## src/rtl/ddr3_cmd_pkg.sv

```systemverilog
// Purpose: shared DDR3 command encodings, controller state enum and default timing values.
// Latency: n/a (declarations only).
// Backpressure: n/a.
package ddr3_cmd_pkg;

    // Command pin bundle, ordered {CS_n, RAS_n, CAS_n, WE_n}
    typedef logic [3:0] ddr3_cmd_t;

    localparam ddr3_cmd_t CMD_NOP = 4'b0111;
    localparam ddr3_cmd_t CMD_ACT = 4'b0011;
    localparam ddr3_cmd_t CMD_RD  = 4'b0101;
    localparam ddr3_cmd_t CMD_PRE = 4'b0010;
    localparam ddr3_cmd_t CMD_DES = 4'b1111;

    typedef enum logic [2:0] {
        IDLE,
        ACT,
        TRCD_WAIT,
        RD,
        CL_WAIT,
        BURST,
        PRE,
        TRP_WAIT
    } rd_state_t;

    // Default timings, also used by the write command FSM
    localparam int DEF_TRCD  = 5;
    localparam int DEF_CL    = 5;
    localparam int DEF_TRP   = 5;
    localparam int DEF_BEATS = 8;

    function automatic int max4(input int a, input int b, input int c, input int d);
        int m;
        m = a;
        if (b > m) m = b;
        if (c > m) m = c;
        if (d > m) m = d;
        return m;
    endfunction

endpackage

```

## src/rtl/ddr3_wait_counter.sv

```systemverilog
// Purpose: loadable down-counter with zero flag, shared by all timed controller phases.
// Latency: load/decrement take effect on the next clk; zero is combinational from the count.
// Backpressure: none; decrement saturates at zero.
// Ports: clk, areset_n; load + load_val reload the count; dec decrements; zero flags count == 0.
module ddr3_wait_counter #(
    parameter int W = 4
) (
    input  logic         clk,
    input  logic         areset_n,
    input  logic         load,
    input  logic [W-1:0] load_val,
    input  logic         dec,
    output logic         zero
);

    logic [W-1:0] cnt;

    always_ff @(posedge clk or negedge areset_n) begin
        if (!areset_n) begin
            cnt <= '0;
        end else if (load) begin
            cnt <= load_val;
        end else if (dec && (cnt != '0)) begin
            cnt <= cnt - W'(1);
        end
    end

    assign zero = (cnt == '0);

endmodule

```

## src/rtl/ddr3_read_ctrl.sv

```systemverilog
// Purpose: DDR3 read command sequencer (ACT -> RD[/AP] -> PRE) with burst capture from the PHY.
// Latency: ACT 1 clk after accept, RD TRCD later, first word out CL+1 after RD, done TRP after PRE.
// Backpressure: req_ready low while a read is in flight; one request per handshake.
// Ports: req_* / rd_row/col/bank/ap request side; DQ_in PHY data; CS_n/RAS_n/CAS_n/WE_n/CKE/ODT,
//        Addr_out, BA_out command pins; rd_data/rd_data_valid captured words; rd_done completion.
module ddr3_read_ctrl
    import ddr3_cmd_pkg::*;
#(
    parameter int TRCD  = DEF_TRCD,
    parameter int CL    = DEF_CL,
    parameter int TRP   = DEF_TRP,
    parameter int BEATS = DEF_BEATS
) (
    input  logic        clk,
    input  logic        areset_n,
    input  logic        req_valid,
    output logic        req_ready,
    input  logic [14:0] rd_row,
    input  logic [9:0]  rd_col,
    input  logic [2:0]  rd_bank,
    input  logic        rd_ap,
    input  logic [15:0] DQ_in,
    output logic        CS_n,
    output logic        RAS_n,
    output logic        CAS_n,
    output logic        WE_n,
    output logic        CKE,
    output logic        ODT,
    output logic [14:0] Addr_out,
    output logic [2:0]  BA_out,
    output logic [15:0] rd_data,
    output logic        rd_data_valid,
    output logic        rd_done
);

    // The counter holds (cycles remaining in the phase - 1) so the exit cycle is the one
    // where it reads zero. Largest preload is below CNT_MAX.
    localparam int CNT_MAX = max4(TRCD, CL, TRP, BEATS);
    localparam int CW      = (CNT_MAX <= 2) ? 1 : $clog2(CNT_MAX);

    // TRCD_WAIT/CL_WAIT last one cycle less than the timing (ACT/RD cycle counts as the first)
    localparam logic [CW-1:0] LD_TRCD    = CW'((TRCD >= 2) ? TRCD - 2 : 0);
    localparam logic [CW-1:0] LD_CL      = CW'((CL >= 2) ? CL - 2 : 0);
    localparam logic [CW-1:0] LD_BEATS   = CW'(BEATS - 1);
    localparam logic [CW-1:0] LD_TRP_PRE = CW'((TRP >= 2) ? TRP - 2 : 0);
    // With auto-precharge there is no PRE cycle, so the full TRP is spent waiting
    localparam logic [CW-1:0] LD_TRP_AP  = CW'(TRP - 1);

    rd_state_t       state_q, state_d;
    ddr3_cmd_t       cmd_q;
    logic [9:0]      col_q;
    logic [2:0]      bank_q;
    logic            ap_q;
    logic            cnt_load;
    logic [CW-1:0]   cnt_load_val;
    logic            cnt_dec;
    logic            cnt_zero;
    logic            accept;

    assign accept = (state_q == IDLE) && req_valid && req_ready;

    ddr3_wait_counter #(.W(CW)) u_wait_cnt (
        .clk      (clk),
        .areset_n (areset_n),
        .load     (cnt_load),
        .load_val (cnt_load_val),
        .dec      (cnt_dec),
        .zero     (cnt_zero)
    );

    always_comb begin
        state_d      = state_q;
        cnt_load     = 1'b0;
        cnt_load_val = '0;
        cnt_dec      = 1'b0;
        case (state_q)
            IDLE: begin
                if (accept) state_d = ACT;
            end
            ACT: begin
                if (TRCD == 1) begin
                    state_d = RD;
                end else begin
                    state_d      = TRCD_WAIT;
                    cnt_load     = 1'b1;
                    cnt_load_val = LD_TRCD;
                end
            end
            TRCD_WAIT: begin
                if (cnt_zero) state_d = RD;
                else          cnt_dec = 1'b1;
            end
            RD: begin
                cnt_load = 1'b1;
                if (CL == 1) begin
                    state_d      = BURST;
                    cnt_load_val = LD_BEATS;
                end else begin
                    state_d      = CL_WAIT;
                    cnt_load_val = LD_CL;
                end
            end
            CL_WAIT: begin
                if (cnt_zero) begin
                    state_d      = BURST;
                    cnt_load     = 1'b1;
                    cnt_load_val = LD_BEATS;
                end else begin
                    cnt_dec = 1'b1;
                end
            end
            BURST: begin
                if (cnt_zero) begin
                    if (ap_q) begin
                        state_d      = TRP_WAIT;
                        cnt_load     = 1'b1;
                        cnt_load_val = LD_TRP_AP;
                    end else begin
                        state_d = PRE;
                    end
                end else begin
                    cnt_dec = 1'b1;
                end
            end
            PRE: begin
                if (TRP == 1) begin
                    state_d = IDLE;
                end else begin
                    state_d      = TRP_WAIT;
                    cnt_load     = 1'b1;
                    cnt_load_val = LD_TRP_PRE;
                end
            end
            TRP_WAIT: begin
                if (cnt_zero) state_d = IDLE;
                else          cnt_dec = 1'b1;
            end
            default: state_d = IDLE;
        endcase
    end

    // Pins are registered from the next state, so they line up with the state they describe.
    // ACT, RD and PRE are single-cycle states, so state_d == X means "entering X".
    always_ff @(posedge clk or negedge areset_n) begin
        if (!areset_n) begin
            state_q       <= IDLE;
            cmd_q         <= CMD_DES;
            CKE           <= 1'b0;
            Addr_out      <= '0;
            BA_out        <= '0;
            rd_data       <= '0;
            rd_data_valid <= 1'b0;
            rd_done       <= 1'b0;
            req_ready     <= 1'b0;
            col_q         <= '0;
            bank_q        <= '0;
            ap_q          <= 1'b0;
        end else begin
            state_q       <= state_d;
            CKE           <= 1'b1;
            req_ready     <= (state_d == IDLE);
            rd_done       <= (state_d == IDLE) && (state_q != IDLE);
            rd_data_valid <= (state_q == BURST);
            if (state_q == BURST) rd_data <= DQ_in;

            if (accept) begin
                col_q  <= rd_col;
                bank_q <= rd_bank;
                ap_q   <= rd_ap;
            end

            case (state_d)
                ACT: begin
                    cmd_q    <= CMD_ACT;
                    Addr_out <= rd_row;
                    BA_out   <= rd_bank;
                end
                RD: begin
                    cmd_q    <= CMD_RD;
                    // A12 = 1 selects BL8 on the fly, A10 carries auto-precharge
                    Addr_out <= {2'b00, 1'b1, 1'b0, ap_q, col_q};
                    BA_out   <= bank_q;
                end
                PRE: begin
                    cmd_q        <= CMD_PRE;
                    Addr_out[10] <= 1'b0;
                    BA_out       <= bank_q;
                end
                default: cmd_q <= CMD_NOP;
            endcase
        end
    end

    assign {CS_n, RAS_n, CAS_n, WE_n} = cmd_q;
    assign ODT = 1'b0;

endmodule

```

## config.mk

```make
export PLATFORM = asap7
export DESIGN_NAME = ddr3_read_ctrl
export DESIGN_NICKNAME = d
export VERILOG_FILES = /design/src/rtl/ddr3_cmd_pkg.sv /design/src/rtl/ddr3_wait_counter.sv /design/src/rtl/ddr3_read_ctrl.sv
export SDC_FILE = /design/constraint.sdc
export NUM_CORES = 1
export LEC_CHECK = 0
export ABC_CLOCK_PERIOD_IN_PS = 375
export BUFFER_PORTS_ARGS = -buffer_cell BUFx2_ASAP7_75t_R
export CAP_MARGIN = 10
export CORE_UTILIZATION = 53
export CORNER = TC
export DETAILED_ROUTE_END_ITERATION = 16
export PLACE_DENSITY = 0.85
export SLEW_MARGIN = 20
export SYNTH_ARGS = -nofsm -noshare
export SYNTH_HDL_FRONTEND = slang
export SYNTH_HIERARCHICAL = 1
export SYNTH_MINIMUM_KEEP_SIZE = 0
export SYNTH_SLANG_ARGS = --single-unit
```

## constraint.sdc

```tcl
# times in ps, capacitances in fF
create_clock -name clk -period 375 [get_ports clk]
set_input_delay 56.25 -clock clk [delete_from_list [all_inputs] [get_ports clk]]
set_output_delay 56.25 -clock clk [all_outputs]
set_load 5 [all_outputs]
```

## asap7_excerpts/config.mk

```make
# Some lines of asap7/config.mk
# The design's config.mk overrides what is set with ?=.
export DONT_USE_CELLS          = *x1p*_ASAP7* *xp*_ASAP7*
export DONT_USE_CELLS          += SDF* ICG*
export PLACE_DENSITY ?= 0.60
export MIN_ROUTING_LAYER       ?= M2
export MIN_CLK_ROUTING_LAYER   ?= M4
export MAX_ROUTING_LAYER       ?= M7
```

## asap7_excerpts/tech.lef

```lef
# Some lines of asap7/lef/asap7_tech_1x_201209.lef
LAYER M1
  TYPE ROUTING ;
  DIRECTION VERTICAL ;
  PITCH 0.036 ;
  WIDTH 0.018 ;
END M1
LAYER M2
  TYPE ROUTING ;
  DIRECTION HORIZONTAL ;
  WIDTH 0.018 ;
  PITCH 0.045 0.036 ;
END M2
LAYER M3
  TYPE ROUTING ;
  DIRECTION VERTICAL ;
  PITCH 0.036 ;
  WIDTH 0.018 ;
END M3
LAYER M4
  TYPE ROUTING ;
  DIRECTION HORIZONTAL ;
  PITCH 0.048 ;
  WIDTH 0.024 ;
END M4
LAYER M5
  TYPE ROUTING ;
  DIRECTION VERTICAL ;
  PITCH 0.048 ;
  WIDTH 0.024 ;
END M5
LAYER M6
  TYPE ROUTING ;
  DIRECTION HORIZONTAL ;
  PITCH 0.064 ;
  WIDTH 0.032 ;
END M6
LAYER M7
  TYPE ROUTING ;
  DIRECTION VERTICAL ;
  PITCH 0.064 ;
  WIDTH 0.032 ;
  TYPE ROUTING ;
  DIRECTION VERTICAL ;
END M7
# Some lines of asap7/lef/asap7sc7p5t_28_R_1x_220121a.lef
SITE asap7sc7p5t
  CLASS CORE ;
  SIZE 0.054 BY 0.270 ;
END asap7sc7p5t
```

## asap7_excerpts/setRC.tcl

```tcl
# Some lines of asap7/setRC.tcl
# Resistance in kohm and capacitance in fF, per um of wire. Final timing uses extracted values instead.
set_layer_rc -layer M2 -resistance 4.62311E-02 -capacitance 1.84542E-01
set_layer_rc -layer M3 -resistance 3.63251E-02 -capacitance 1.53955E-01
set_layer_rc -layer M4 -resistance 2.03083E-02 -capacitance 1.89434E-01
set_layer_rc -layer M5 -resistance 1.93005E-02 -capacitance 1.71593E-01
set_layer_rc -layer M6 -resistance 1.18619E-02 -capacitance 1.76146E-01
set_layer_rc -layer M7 -resistance 1.25311E-02 -capacitance 1.47030E-01
set_wire_rc -signal -resistance 3.23151E-02 -capacitance 1.73323E-01
set_wire_rc -clock -resistance 5.13971E-02 -capacitance 1.44549E-01
```

## asap7_excerpts/cells.lib

```liberty
/* Excerpt of the cell library that the flow read, with its values unchanged. Cells: for some kinds
   of gate, the type with the most total area after synthesis of run 1. Some cells of the worst
   setup path after layout of run 1 are included. Some of that path's arcs have their delay table,
   with only the index points near the path's slews and loads. Of an arc's conditions, only those
   that set its delay on the path are kept. All files have the units and conditions of the first.
   Other cells, attributes and tables are omitted. */
/* asap7/lib/NLDM/asap7sc7p5t_AO_RVT_TT_nldm_211120.lib.gz */
library (asap7sc7p5t_AO_RVT_TT_nldm_211120) {
  delay_model : table_lookup;
  capacitive_load_unit (1,ff);
  leakage_power_unit : "1pW";
  time_unit : "1ps";
  voltage_unit : "1V";
  nom_temperature : 25;
  nom_voltage : 0.7;
  operating_conditions (PVT_0P7V_25C) {
    process : 1;
    temperature : 25;
    voltage : 0.7;
  }
  lu_table_template (delay_template_7x7_x1) {
    variable_1 : input_net_transition;
    variable_2 : total_output_net_capacitance;
  }
  cell (AO21x1_ASAP7_75t_R) {
    area : 0.08748;
    leakage_power () {
      value : 121.333;
    }
    pin (Y) {
      direction : output;
      function : "(A1 * A2) + (B)";
      max_capacitance : 46.08;
    }
    pin (A1) {
      direction : input;
      capacitance : 0.556025;
    }
    pin (A2) {
      direction : input;
      capacitance : 0.57002;
    }
    pin (B) {
      direction : input;
      capacitance : 0.570737;
    }
  }
  cell (AO221x2_ASAP7_75t_R) {
    area : 0.16038;
    pin (Y) {
      direction : output;
      function : "(A1 * A2) + (B1 * B2) + (C)";
      max_capacitance : 92.16;
      timing () {
        related_pin : "C";
        timing_sense : positive_unate;
        timing_type : combinational;
        when : "(A1 * !A2 * !B1 * !B2)";
        cell_rise (delay_template_7x7_x1) {
          index_1 ("5, 10, 20");
          index_2 ("1.44, 2.88");
          values ( \
            "20.6989, 24.2393", \
            "22.423, 25.9632", \
            "25.9611, 29.4752" \
          );
        }
      }
    }
    pin (A1) {
      direction : input;
      capacitance : 0.47135;
    }
    pin (A2) {
      direction : input;
      capacitance : 0.437134;
    }
    pin (B1) {
      direction : input;
      capacitance : 0.517559;
    }
    pin (B2) {
      direction : input;
      capacitance : 0.484716;
    }
    pin (C) {
      direction : input;
      capacitance : 0.481283;
    }
  }
}
/* asap7/lib/NLDM/asap7sc7p5t_INVBUF_RVT_TT_nldm_220122.lib.gz */
library (asap7sc7p5t_INVBUF_RVT_TT_nldm_211120) {
  lu_table_template (delay_template_7x7_x1) {
    variable_1 : input_net_transition;
    variable_2 : total_output_net_capacitance;
  }
  cell (INVx1_ASAP7_75t_R) {
    area : 0.04374;
    leakage_power () {
      value : 51.1588;
    }
    pin (Y) {
      direction : output;
      function : "!A";
      max_capacitance : 46.08;
    }
    pin (A) {
      direction : input;
      capacitance : 0.619928;
    }
  }
  cell (INVx4_ASAP7_75t_R) {
    area : 0.08748;
    pin (Y) {
      direction : output;
      function : "!A";
      max_capacitance : 184.32;
      timing () {
        related_pin : "A";
        timing_sense : negative_unate;
        timing_type : combinational;
        cell_rise (delay_template_7x7_x1) {
          index_1 ("10, 20, 40, 80");
          index_2 ("2.88, 5.76");
          values ( \
            "8.37148, 11.3026", \
            "11.1416, 14.9496", \
            "14.9641, 20.2065", \
            "20.1329, 27.3178" \
          );
        }
      }
    }
    pin (A) {
      direction : input;
      capacitance : 2.33645;
    }
  }
}
/* asap7/lib/NLDM/asap7sc7p5t_SEQ_RVT_TT_nldm_220123.lib */
library (asap7sc7p5t_SEQ_RVT_TT_nldm_220123) {
  lu_table_template (delay_template_7x7) {
    variable_1 : input_net_transition;
    variable_2 : total_output_net_capacitance;
  }
  cell (DFFASRHQNx1_ASAP7_75t_R) {
    area : 0.37908;
    leakage_power () {
      value : 288.555;
    }
    pin (QN) {
      direction : output;
      function : "IQN";
      max_capacitance : 46.08;
      timing () {
        related_pin : "CLK";
        timing_sense : non_unate;
        timing_type : rising_edge;
        cell_rise (delay_template_7x7) {
          index_1 ("10, 20, 40, 80");
          index_2 ("5.76, 11.52, 23.04");
          values ( \
            "80.8384, 105.117, 151.12", \
            "84.197, 108.496, 154.343", \
            "89.7751, 114.05, 160.054", \
            "97.6775, 121.97, 167.944" \
          );
        }
      }
    }
    pin (CLK) {
      direction : input;
      capacitance : 0.462899;
    }
    pin (D) {
      direction : input;
      capacitance : 0.561679;
    }
    pin (RESETN) {
      direction : input;
      capacitance : 0.73979;
    }
    pin (SETN) {
      direction : input;
      capacitance : 1.07945;
    }
    ff (IQN,IQNN) {
      clear : "!SETN";
      clocked_on : "CLK";
      next_state : "!D";
      preset : "!RESETN";
    }
  }
}
/* asap7/lib/NLDM/asap7sc7p5t_SIMPLE_RVT_TT_nldm_211120.lib.gz */
library (asap7sc7p5t_SIMPLE_RVT_TT_nldm_211120) {
  lu_table_template (delay_template_7x7_x1) {
    variable_1 : input_net_transition;
    variable_2 : total_output_net_capacitance;
  }
  cell (AND5x1_ASAP7_75t_R) {
    area : 0.11664;
    pin (Y) {
      direction : output;
      function : "(A * B * C * D * E)";
      max_capacitance : 368.64;
      timing () {
        related_pin : "D";
        timing_sense : positive_unate;
        timing_type : combinational;
        cell_rise (delay_template_7x7_x1) {
          index_1 ("10, 20");
          index_2 ("5.76, 11.52, 23.04");
          values ( \
            "61.2407, 84.7712, 130.431", \
            "63.0427, 86.5839, 132.24" \
          );
        }
      }
    }
    pin (A) {
      direction : input;
      capacitance : 0.515454;
    }
    pin (B) {
      direction : input;
      capacitance : 0.467662;
    }
    pin (C) {
      direction : input;
      capacitance : 0.466734;
    }
    pin (D) {
      direction : input;
      capacitance : 0.468173;
    }
    pin (E) {
      direction : input;
      capacitance : 0.505024;
    }
  }
  cell (NOR2x1_ASAP7_75t_R) {
    area : 0.08748;
    leakage_power () {
      value : 82.0628;
    }
    pin (Y) {
      direction : output;
      function : "(!A * !B)";
      max_capacitance : 46.08;
    }
    pin (A) {
      direction : input;
      capacitance : 1.00136;
    }
    pin (B) {
      direction : input;
      capacitance : 1.01718;
    }
  }
  cell (OR2x2_ASAP7_75t_R) {
    area : 0.08748;
    pin (Y) {
      direction : output;
      function : "(A) + (B)";
      max_capacitance : 92.16;
      timing () {
        related_pin : "A";
        timing_sense : positive_unate;
        timing_type : combinational;
        cell_fall (delay_template_7x7_x1) {
          index_1 ("5, 10, 20, 40");
          index_2 ("1.44, 2.88, 5.76");
          values ( \
            "23.2918, 26.7255, 32.4017", \
            "24.6665, 28.09, 33.7801", \
            "27.2694, 30.695, 36.3814", \
            "31.9169, 35.3714, 41.1203" \
          );
        }
      }
    }
    pin (A) {
      direction : input;
      capacitance : 0.506717;
    }
    pin (B) {
      direction : input;
      capacitance : 0.520764;
    }
  }
}
```

# The excerpt's cells in the synthesized netlist of run 1
synth_cells_by_type:
  columns: ["cell", "n", "area_um2"]
  rows:
  - ["DFFASRHQNx1", 62, 23.503]
  - ["AO21x1", 36, 3.149]
  - ["INVx1", 47, 2.056]
  - ["NOR2x1", 21, 1.837]
  - ["AO221x2", 1, 0.160]
  - ["AND5x1", 1, 0.117]
  - ["INVx4", 1, 0.087]
  - ["OR2x2", 1, 0.087]
  - ["types not in the excerpt (28)", 97, 10.148]
  - ["all cells", 267, 41.145]

# Cell delays on the worst setup path of the routed design of run 1
# Loads are pin plus wire capacitance. Wire resistance can move a delay away from a plain table lookup.
layout_launch:
  kind: "register -> register"
  launch_clk_at_ps: 61.1
layout_arcs:
  columns: ["cell", "pins", "edge_in_out", "wire_delay_in_ps", "in_slew_ps", "fanout", "output_load_fF", "cell_delay_ps", "out_arrival_ps"]
  rows:
  - ["DFFASRHQNx1", "CLK -> QN", "rise -> rise", 0.0, 30.2, 9, 6.03, 87.9, 149.0]
  - ["INVx1", "A -> Y", "rise -> fall", 0.8, 67.1, 6, 4.30, 36.5, 186.2]
  - ["OA211x2", "C -> Y", "fall -> fall", 0.4, 45.5, 1, 0.87, 50.1, 236.8]
  - ["AO21x1", "B -> Y", "fall -> fall", 0.1, 14.1, 3, 1.85, 27.6, 264.5]
  - ["OR2x2", "A -> Y", "fall -> fall", 0.1, 18.6, 4, 5.30, 34.9, 299.4]
  - ["INVx4", "A -> Y", "fall -> rise", 0.4, 24.9, 4, 3.27, 12.5, 312.3]
  - ["AND5x1", "D -> Y", "rise -> rise", 0.3, 14.3, 1, 0.52, 40.6, 353.3]
  - ["AO221x2", "C -> Y", "rise -> rise", 0.0, 15.4, 1, 0.64, 22.4, 375.7]
layout_capture:
  t_arrival_ps: 375.7
  t_required_ps: 417.9
  setup_slack_ps: 42.2

==> results of run 1 <==
-- final cells by class --
cell class / instances / area (um^2) / share of cell area
flip-flops and latches: 62 / 23.5 / 0.447
tie cells: 65 / 2.84 / 0.0540
well taps: 64 / 1.87 / 0.0355
clock inverters: 2 / 0.160 / 0.00305
clock buffers: 13 / 1.39 / 0.0263
repair buffers: 91 / 6.72 / 0.128
multi-input cells: 137 / 13.7 / 0.260
inverters: 53 / 2.45 / 0.0465
-- sequential cells by signal, indices dropped and copies added, names as in the netlist, 3 cells and up --
signal / flops
bank_q: 3
col_q: 10
u_wait_cnt/cnt: 3
state_q: 3
BA_out: 3
Addr_out: 15
cmd_q: 4
rd_data: 16
-- cells by family (layout without fill, tap and decap cells) --
kind of cell           count (synthesis)  after routing  synth area share
buffers and inverters                 65            159            0.0925
XOR/XNOR                               1              1           0.00390
AO/OA/AOI/OAI                         69             69             0.175
flip-flops                            62             62             0.571
AND/OR/NAND/NOR                       67             67             0.154
other                                  3             65           0.00319
-- layout by cell type, fill, tap and decap left out --
cell and instances:
OR4x1 3, AO21x1 36, AND5x2 1, BUFx3 1, XNOR2x2 1, INVx3 2
TIEHIx1 63, AO221x1 11, AOI22x1 1, AND5x1 1, AO21x2 3, AND2x2 19
TIELOx1 2, BUFx6f 1, BUFx10 1, NOR3x1 1, OA21x2 10, AND4x2 1
NAND2x1 4, BUFx8 3, AO221x2 1, OAI21x1 1, AOI21x1 3, BUFx2 98
OR2x2 1, INVx4 2, DFFASRHQNx1 62, OA211x2 3, INVx2 4, AND4x1 2
AND3x1 9, AND2x4 1, OR3x2 1, INVx1 47, NOR2x1 21, OR3x1 2
-- worst max-delay path: cells and delay by family (launching register included) --
family	cells	cell delay [ps]
simple gates	2	75
compound gates	3	100
buf+inv	2	49
flops	1	88
-- cell usage after synthesis (2+ instances only) --
cell type     n
DFFASRHQNx1  62
AO21x2        3
OA211x2       3
BUFx3         4
INVx1        47
OR3x1         2
BUFx4f        2
OA21x2       10
NOR2x1       21
INVx2         4
AOI21x1       3
AND2x2       19
TIEHIx1       2
BUFx6f        2
AND4x1        2
AO221x1      11
OR4x1         3
NAND2x1       4
BUFx2         3
AO21x1       36
AND3x1        9
-- power by group through the flow --
stage	Combinational, uW	Clock (uW)	Sequential, uW
finish	493	130	373
global route	515	139	379
CTS	496	132	373
detailed placement	494	0	380
global placement	487	0	378
floorplan	401	0	371
-- per-layer routing --
layer  GRT usage  wire (um)
M2         0.168        247
M3         0.152        332
M4        0.0424        115
M5        0.0300         38
M6             0          0
M7             0          0
-- per-stage QoR --
| step | cell area (um^2) | std cells | util |
|---|---|---|---|
| after floorplan | 43.9 | 329 | - |
| after global placement | 51.1 | 472 | 0.676 |
| after detailed placement | 51.1 | 472 | 0.676 |
| after CTS | 52.6 | 487 | 0.696 |
| after global routing | 52.6 | 487 | 0.696 |
| final | 52.6 | 487 | 0.696 |
-- how the worst max path moves through the flow --
| stage | endpoint | slack, ps | cells after the start |
|---|---|---|---|
| 2_1_floorplan | u_wait_cnt/cnt[1] | 77 | 7 |
| 3_3_place_gp | u_wait_cnt/cnt[1] | 64 | 7 |
| 3_5_place_dp | u_wait_cnt/cnt[1] | 53 | 7 |
| 4_1_cts | u_wait_cnt/cnt[1] | 45 | 7 |
| 5_1_grt | u_wait_cnt/cnt[1] | 35 | 7 |
| 6_report | u_wait_cnt/cnt[1] | 42 | 7 |
==> flow_summary_export.csv, run 1 <==
group,metric,value,unit
setup_path,slowest_stage,"DFFASRHQNx1",
worst_hold_path,min_path_type,"in -> reg",
setup_path,required,418,ps
route,vias,2834,
clock_network,cts_setup_buffers,0,
placed_design,gp_congestion,0.535,
route,drt-wirelength-per-cell,1.51,um
synth,ys_top_cells_by_area,"DFFASRHQNx1 (57%), AO21x1 (7.7%), INVx1 (5.0%)",
timing,drv_slew,0,
clock_network,cts-root-buf,"BUFx2",
clock_network,clkSlewWorstSetupHoldPaths,30,ps
worst_hold_path,hold-path-cell-count,2,
clock_network,clk_latency,61,ps
power,clkPwrFrac,0.131,
synth,syn_avg_cell_area,0.154,um^2
synth,yosysTopAreaCell,"DFFASRHQNx1",
global_route,grt_pass1_wl,1160,um
power,p_switching,400,uW
timing,grt_setup_unrepaired,"no",
setup_path,reg2reg_to,"u_wait_cnt/cnt[1]",
global_route,grt_pass1_vias,2720,
outcome,status,"completed",
route,route.detailed.drc,0,
setup_path,cp-start-kind,"flip-flop",
setup_path,cp.arrival,376,ps
finish,fin_nets,467,
die,start_util,0.544,
timing,max-slew-margin-rel,0.415,
synth,async_reset_ff_frac,1.00,
die,die_w,10.8,um
flow_run,drv_cap,0,
clock_network,ctsResizeCount,0,
placed_design,pre_cts_ws,52.6,ps
route,dr.pass1.iters,4,
setup_path,critPathMaxFanout,9,
clock_network,clockBufferDepth,2,
power,switching_share,0.401,
die,core_area,75.6,um^2
placed_design,dp.final_hpwl,567,um
synth,yosys.area.top_type_share,0.571,
synth,yosysSeqAreaShare,0.571,
synth,synth_ff_type,"DFFASRHQNx1",
global_route,grt_max_degree,40,
route,avgViaCountPerCell,5.82,
timing,tightest_slew,187,ps
timing,setup_tns,0,ps
setup_path,cp-startpoint,"state_q[2]",
clock_network,cts_made_buffers,9,
power,pwr-share-seq,0.375,
die,die_area,117,um^2
timing,setup_viol,0,
timing,finalHoldViolCount,0,
power,internal_power,597,uW
setup_path,r2r-start,"state_q[2]",
finish,fillers,413,
setup_path,rr_worst_depth,7,
timing,hold_ws,10.2,ps
clock_network,clock_sinks,62,
power,power_frac_comb,0.495,
die,std_cell_rows,32,
timing,fin_crit_sh,0.887,
synth,yosys_warnings,33,
setup_path,rrSetupSlack,42,ps
synth,synth_cell_types,36,
finish,drive_gt1_frac,0.364,
setup_path,worstPathCellList,"INVx1 -> OA211x2 -> AO21x1 -> OR2x2 -> INVx4 -> AND5x1 -> AO221x2",
route,drt-initial-drc-count,51,
placed_design,port-buffer-count,89,
synth,syn_inst,267,
power,power,997,uW
synth,netlist_area,41.1,um^2
global_route,overflow,0,
clock_network,cts_tree,"built",
worst_hold_path,min-delay-start,"rd_col[4]",
power,power.leakage,0.0333,uW
setup_path,critPathCaptureType,"flip-flop",
route,wirelength,733,um
timing,fin_ws,42.2,ps
finish,diodes,0,
setup_path,slowest_delay,88,ps
synth,ys_seq_elements,62,
die,boundaryPins,91,
timing,finalClockSkew,5.39,ps
setup_path,worstSetupPathType,"reg -> reg",
die,fp.dieH,10.8,um
clock_network,postCtsHoldBufs,0,
power,p_per_area,18900,nW/um^2
global_route,grtUsageTotal,0.0794,
clock_network,h-tree-depth,3,
timing,post-route-min-period,333,ps
power,vdd_ir_drop_max,4.56,mV
timing,timing.fmax,3010,MHz
worst_hold_path,holdPathEnd,"col_q[4]",
route,ant_nets,0,
finish,areaGrowthSynthToFinish,27.9,%
Power figures use the tool's default switching activity.
==> run 2: changes to the inputs <==
Settings changed: PLACE_DENSITY 0.85 to default, PLACE_DENSITY_LB_ADDON from default to 0.3.
==> run 2 against run 1 <==
Critical path type unchanged; critical endpoint unchanged; sequential share of layout area down 0.14 points; final cell count increased by 0.21%; register-to-register slack improved by 4 ps; largest cell class unchanged; largest power group unchanged; first-iteration DRC count up 82%.
==> flow_summary_export.csv, run 2 (synthesized netlist as in run 1, its figures left out) <==
group,metric,value,unit
finish,utilization,0.698,
route,wl_m2,250,um
outcome,status,"completed",
timing,finalClockSkew,6.16,ps
global_route,overflow,0,
finish,biggestRegsByFlops,"rd_data (16), Addr_out (15), col_q (10)",
timing,grt_setup_unrepaired,"no",
timing,tightest_slew,192,ps
clock_network,clockBufferDepth,2,
global_route,grt_max_degree,40,
finish,drive_gt1_frac,0.366,
timing,setup_tns,0,ps
finish,diodes,0,
timing,fin_crit_sh,0.877,
clock_network,clock_sinks,62,
global_route,grt_pass1_vias,2761,
route,avgViaCountPerCell,5.89,
route,wl_m3,341,um
placed_design,place_inst,472,
setup_path,cp-start-kind,"flip-flop",
flow_run,drv_cap,0,
route,wirelength,750,um
power,p_per_area,19100,nW/um^2
placed_design,dp.final_hpwl,572,um
die,core_area,75.6,um^2
placed_design,gp_congestion,0.554,
die,start_util,0.544,
clock_network,ctsResizeCount,0,
timing,drv_slew,0,
timing,timing.fmax,3040,MHz
timing,setup_viol,0,
die,die_w,10.8,um
setup_path,critPathMaxFanout,9,
route,drt-wirelength-per-cell,1.54,um
clock_network,cts_made_buffers,9,
finish,layout_commonest_cell,"BUFx2",
die,die_area,117,um^2
worst_hold_path,min_path_type,"in -> reg",
die,std_cell_rows,32,
route,drt-initial-drc-count,93,
timing,finalHoldViolCount,0,
finish,stdcell_count,488,
clock_network,clkSlewWorstSetupHoldPaths,33,ps
clock_network,cts-root-buf,"BUFx2",
timing,post-route-min-period,329,ps
power,vdd_ir_drop_max,4.89,mV
finish,largest_reg_flops,16,
finish,final_cell_mix,"BUFx2 (98), TIEHIx1 (63), DFFASRHQNx1 (62)",
global_route,grt_pass1_wl,1190,um
setup_path,worstSetupPathType,"reg -> reg",
clock_network,cts_tree,"built",
die,boundaryPins,91,
route,dr.pass1.iters,4,
setup_path,worstPathCellList,"INVx1 -> OA211x2 -> AO21x1 -> OR2x2 -> INVx4 -> AND5x1 -> AO221x2",
clock_network,postCtsHoldBufs,0,
finish,top_register,"rd_data",
global_route,grtUsageTotal,0.0819,
power,power.leakage,0.0336,uW
setup_path,cp.arrival,374,ps
setup_path,slowest_stage,"DFFASRHQNx1",
clock_network,clk_latency,61,ps
finish,areaGrowthSynthToFinish,28.3,%
route,ant_nets,0,
finish,fin_nets,467,
timing,max-slew-margin-rel,0.400,
route,route.detailed.drc,0,
setup_path,slowest_delay,87,ps
clock_network,h-tree-depth,3,
setup_path,required,420,ps
die,fp.dieH,10.8,um
setup_path,critPathCaptureType,"flip-flop",
route,wl_m4,117,um
placed_design,port-buffer-count,89,
route,vias,2873,
clock_network,cts_setup_buffers,0,
-- run 2: cell types whose count changed in the layout (fill, tap and decap cells not counted), sizes merged --
| cell | previous run | this run |
|---|---|---|
| INV | 55 | 56 |
-- run 2: layout make-up --
class	instances	area, um^2
inverter	53	2.45
tap	64	1.87
sequential	62	23.5
clock inverter	3	0.262
tie	65	2.84
fill	440	22.8
clock buffer	13	1.44
timing repair buffer	91	6.72
multi-input combinational	137	13.7
-- run 2: metal layers --
metal,up-vias,global-route usage,part of all wire
M1,1103,-,-
M2,1482,0.178,0.33
M3,239,0.151,0.45
M4,49,0.0410,0.16
M5,0,0.0381,0.055
M6,0,0,0
M7,-,0,0
-- run 2: path summary, 6_finish.rpt --
kind / startpoint / endpoint / slack (ps) / cells after the start
min in group asynchronous: areset_n / BA_out[2] / 18 / 1
setup reg to reg: state_q[2] / u_wait_cnt/cnt[1] / 46 / 7
hold reg to reg: rd_data[14] / rd_data[14] / 68 / 2
max in group asynchronous: areset_n / cmd_q[0] / 260 / 1
setup / recovery: state_q[2] / u_wait_cnt/cnt[1] / 46 / 7
hold / removal: rd_col[0] / col_q[0] / 9 / 2
-- run 2: per-stage QoR --
step / power (uW) / setup WS [ps] / hold slack [ps] / cell area, um^2
floorplan: 772 / 77.1 / 29.6 / 43.9
detailed placement: 873 / 53.3 / 69.8 / 51.1
global placement: 864 / 64.0 / 69.6 / 51.1
global route: 1040 / 41.4 / 3.69 / 52.8
finish: 1010 / 46.0 / 8.73 / 52.8
CTS: 1010 / 49.0 / 7.08 / 52.8
-- run 2: critical path, delay by kind of cell (launching register included) --
kind                   cells  cell delay (ps)
buffers and inverters      2               48
AOI/OAI and AO/OA          3              100
DFF                        1               87
and+or+nand+nor            2               77
-- run 2: power by group --
part	internal, uW	leakage [uW]	switching, uW
Sequential	323	0.0109	51.5
Combinational	210	0.0206	282
Clock	70.1	0.00208	71.5
Total	603	0.0336	405
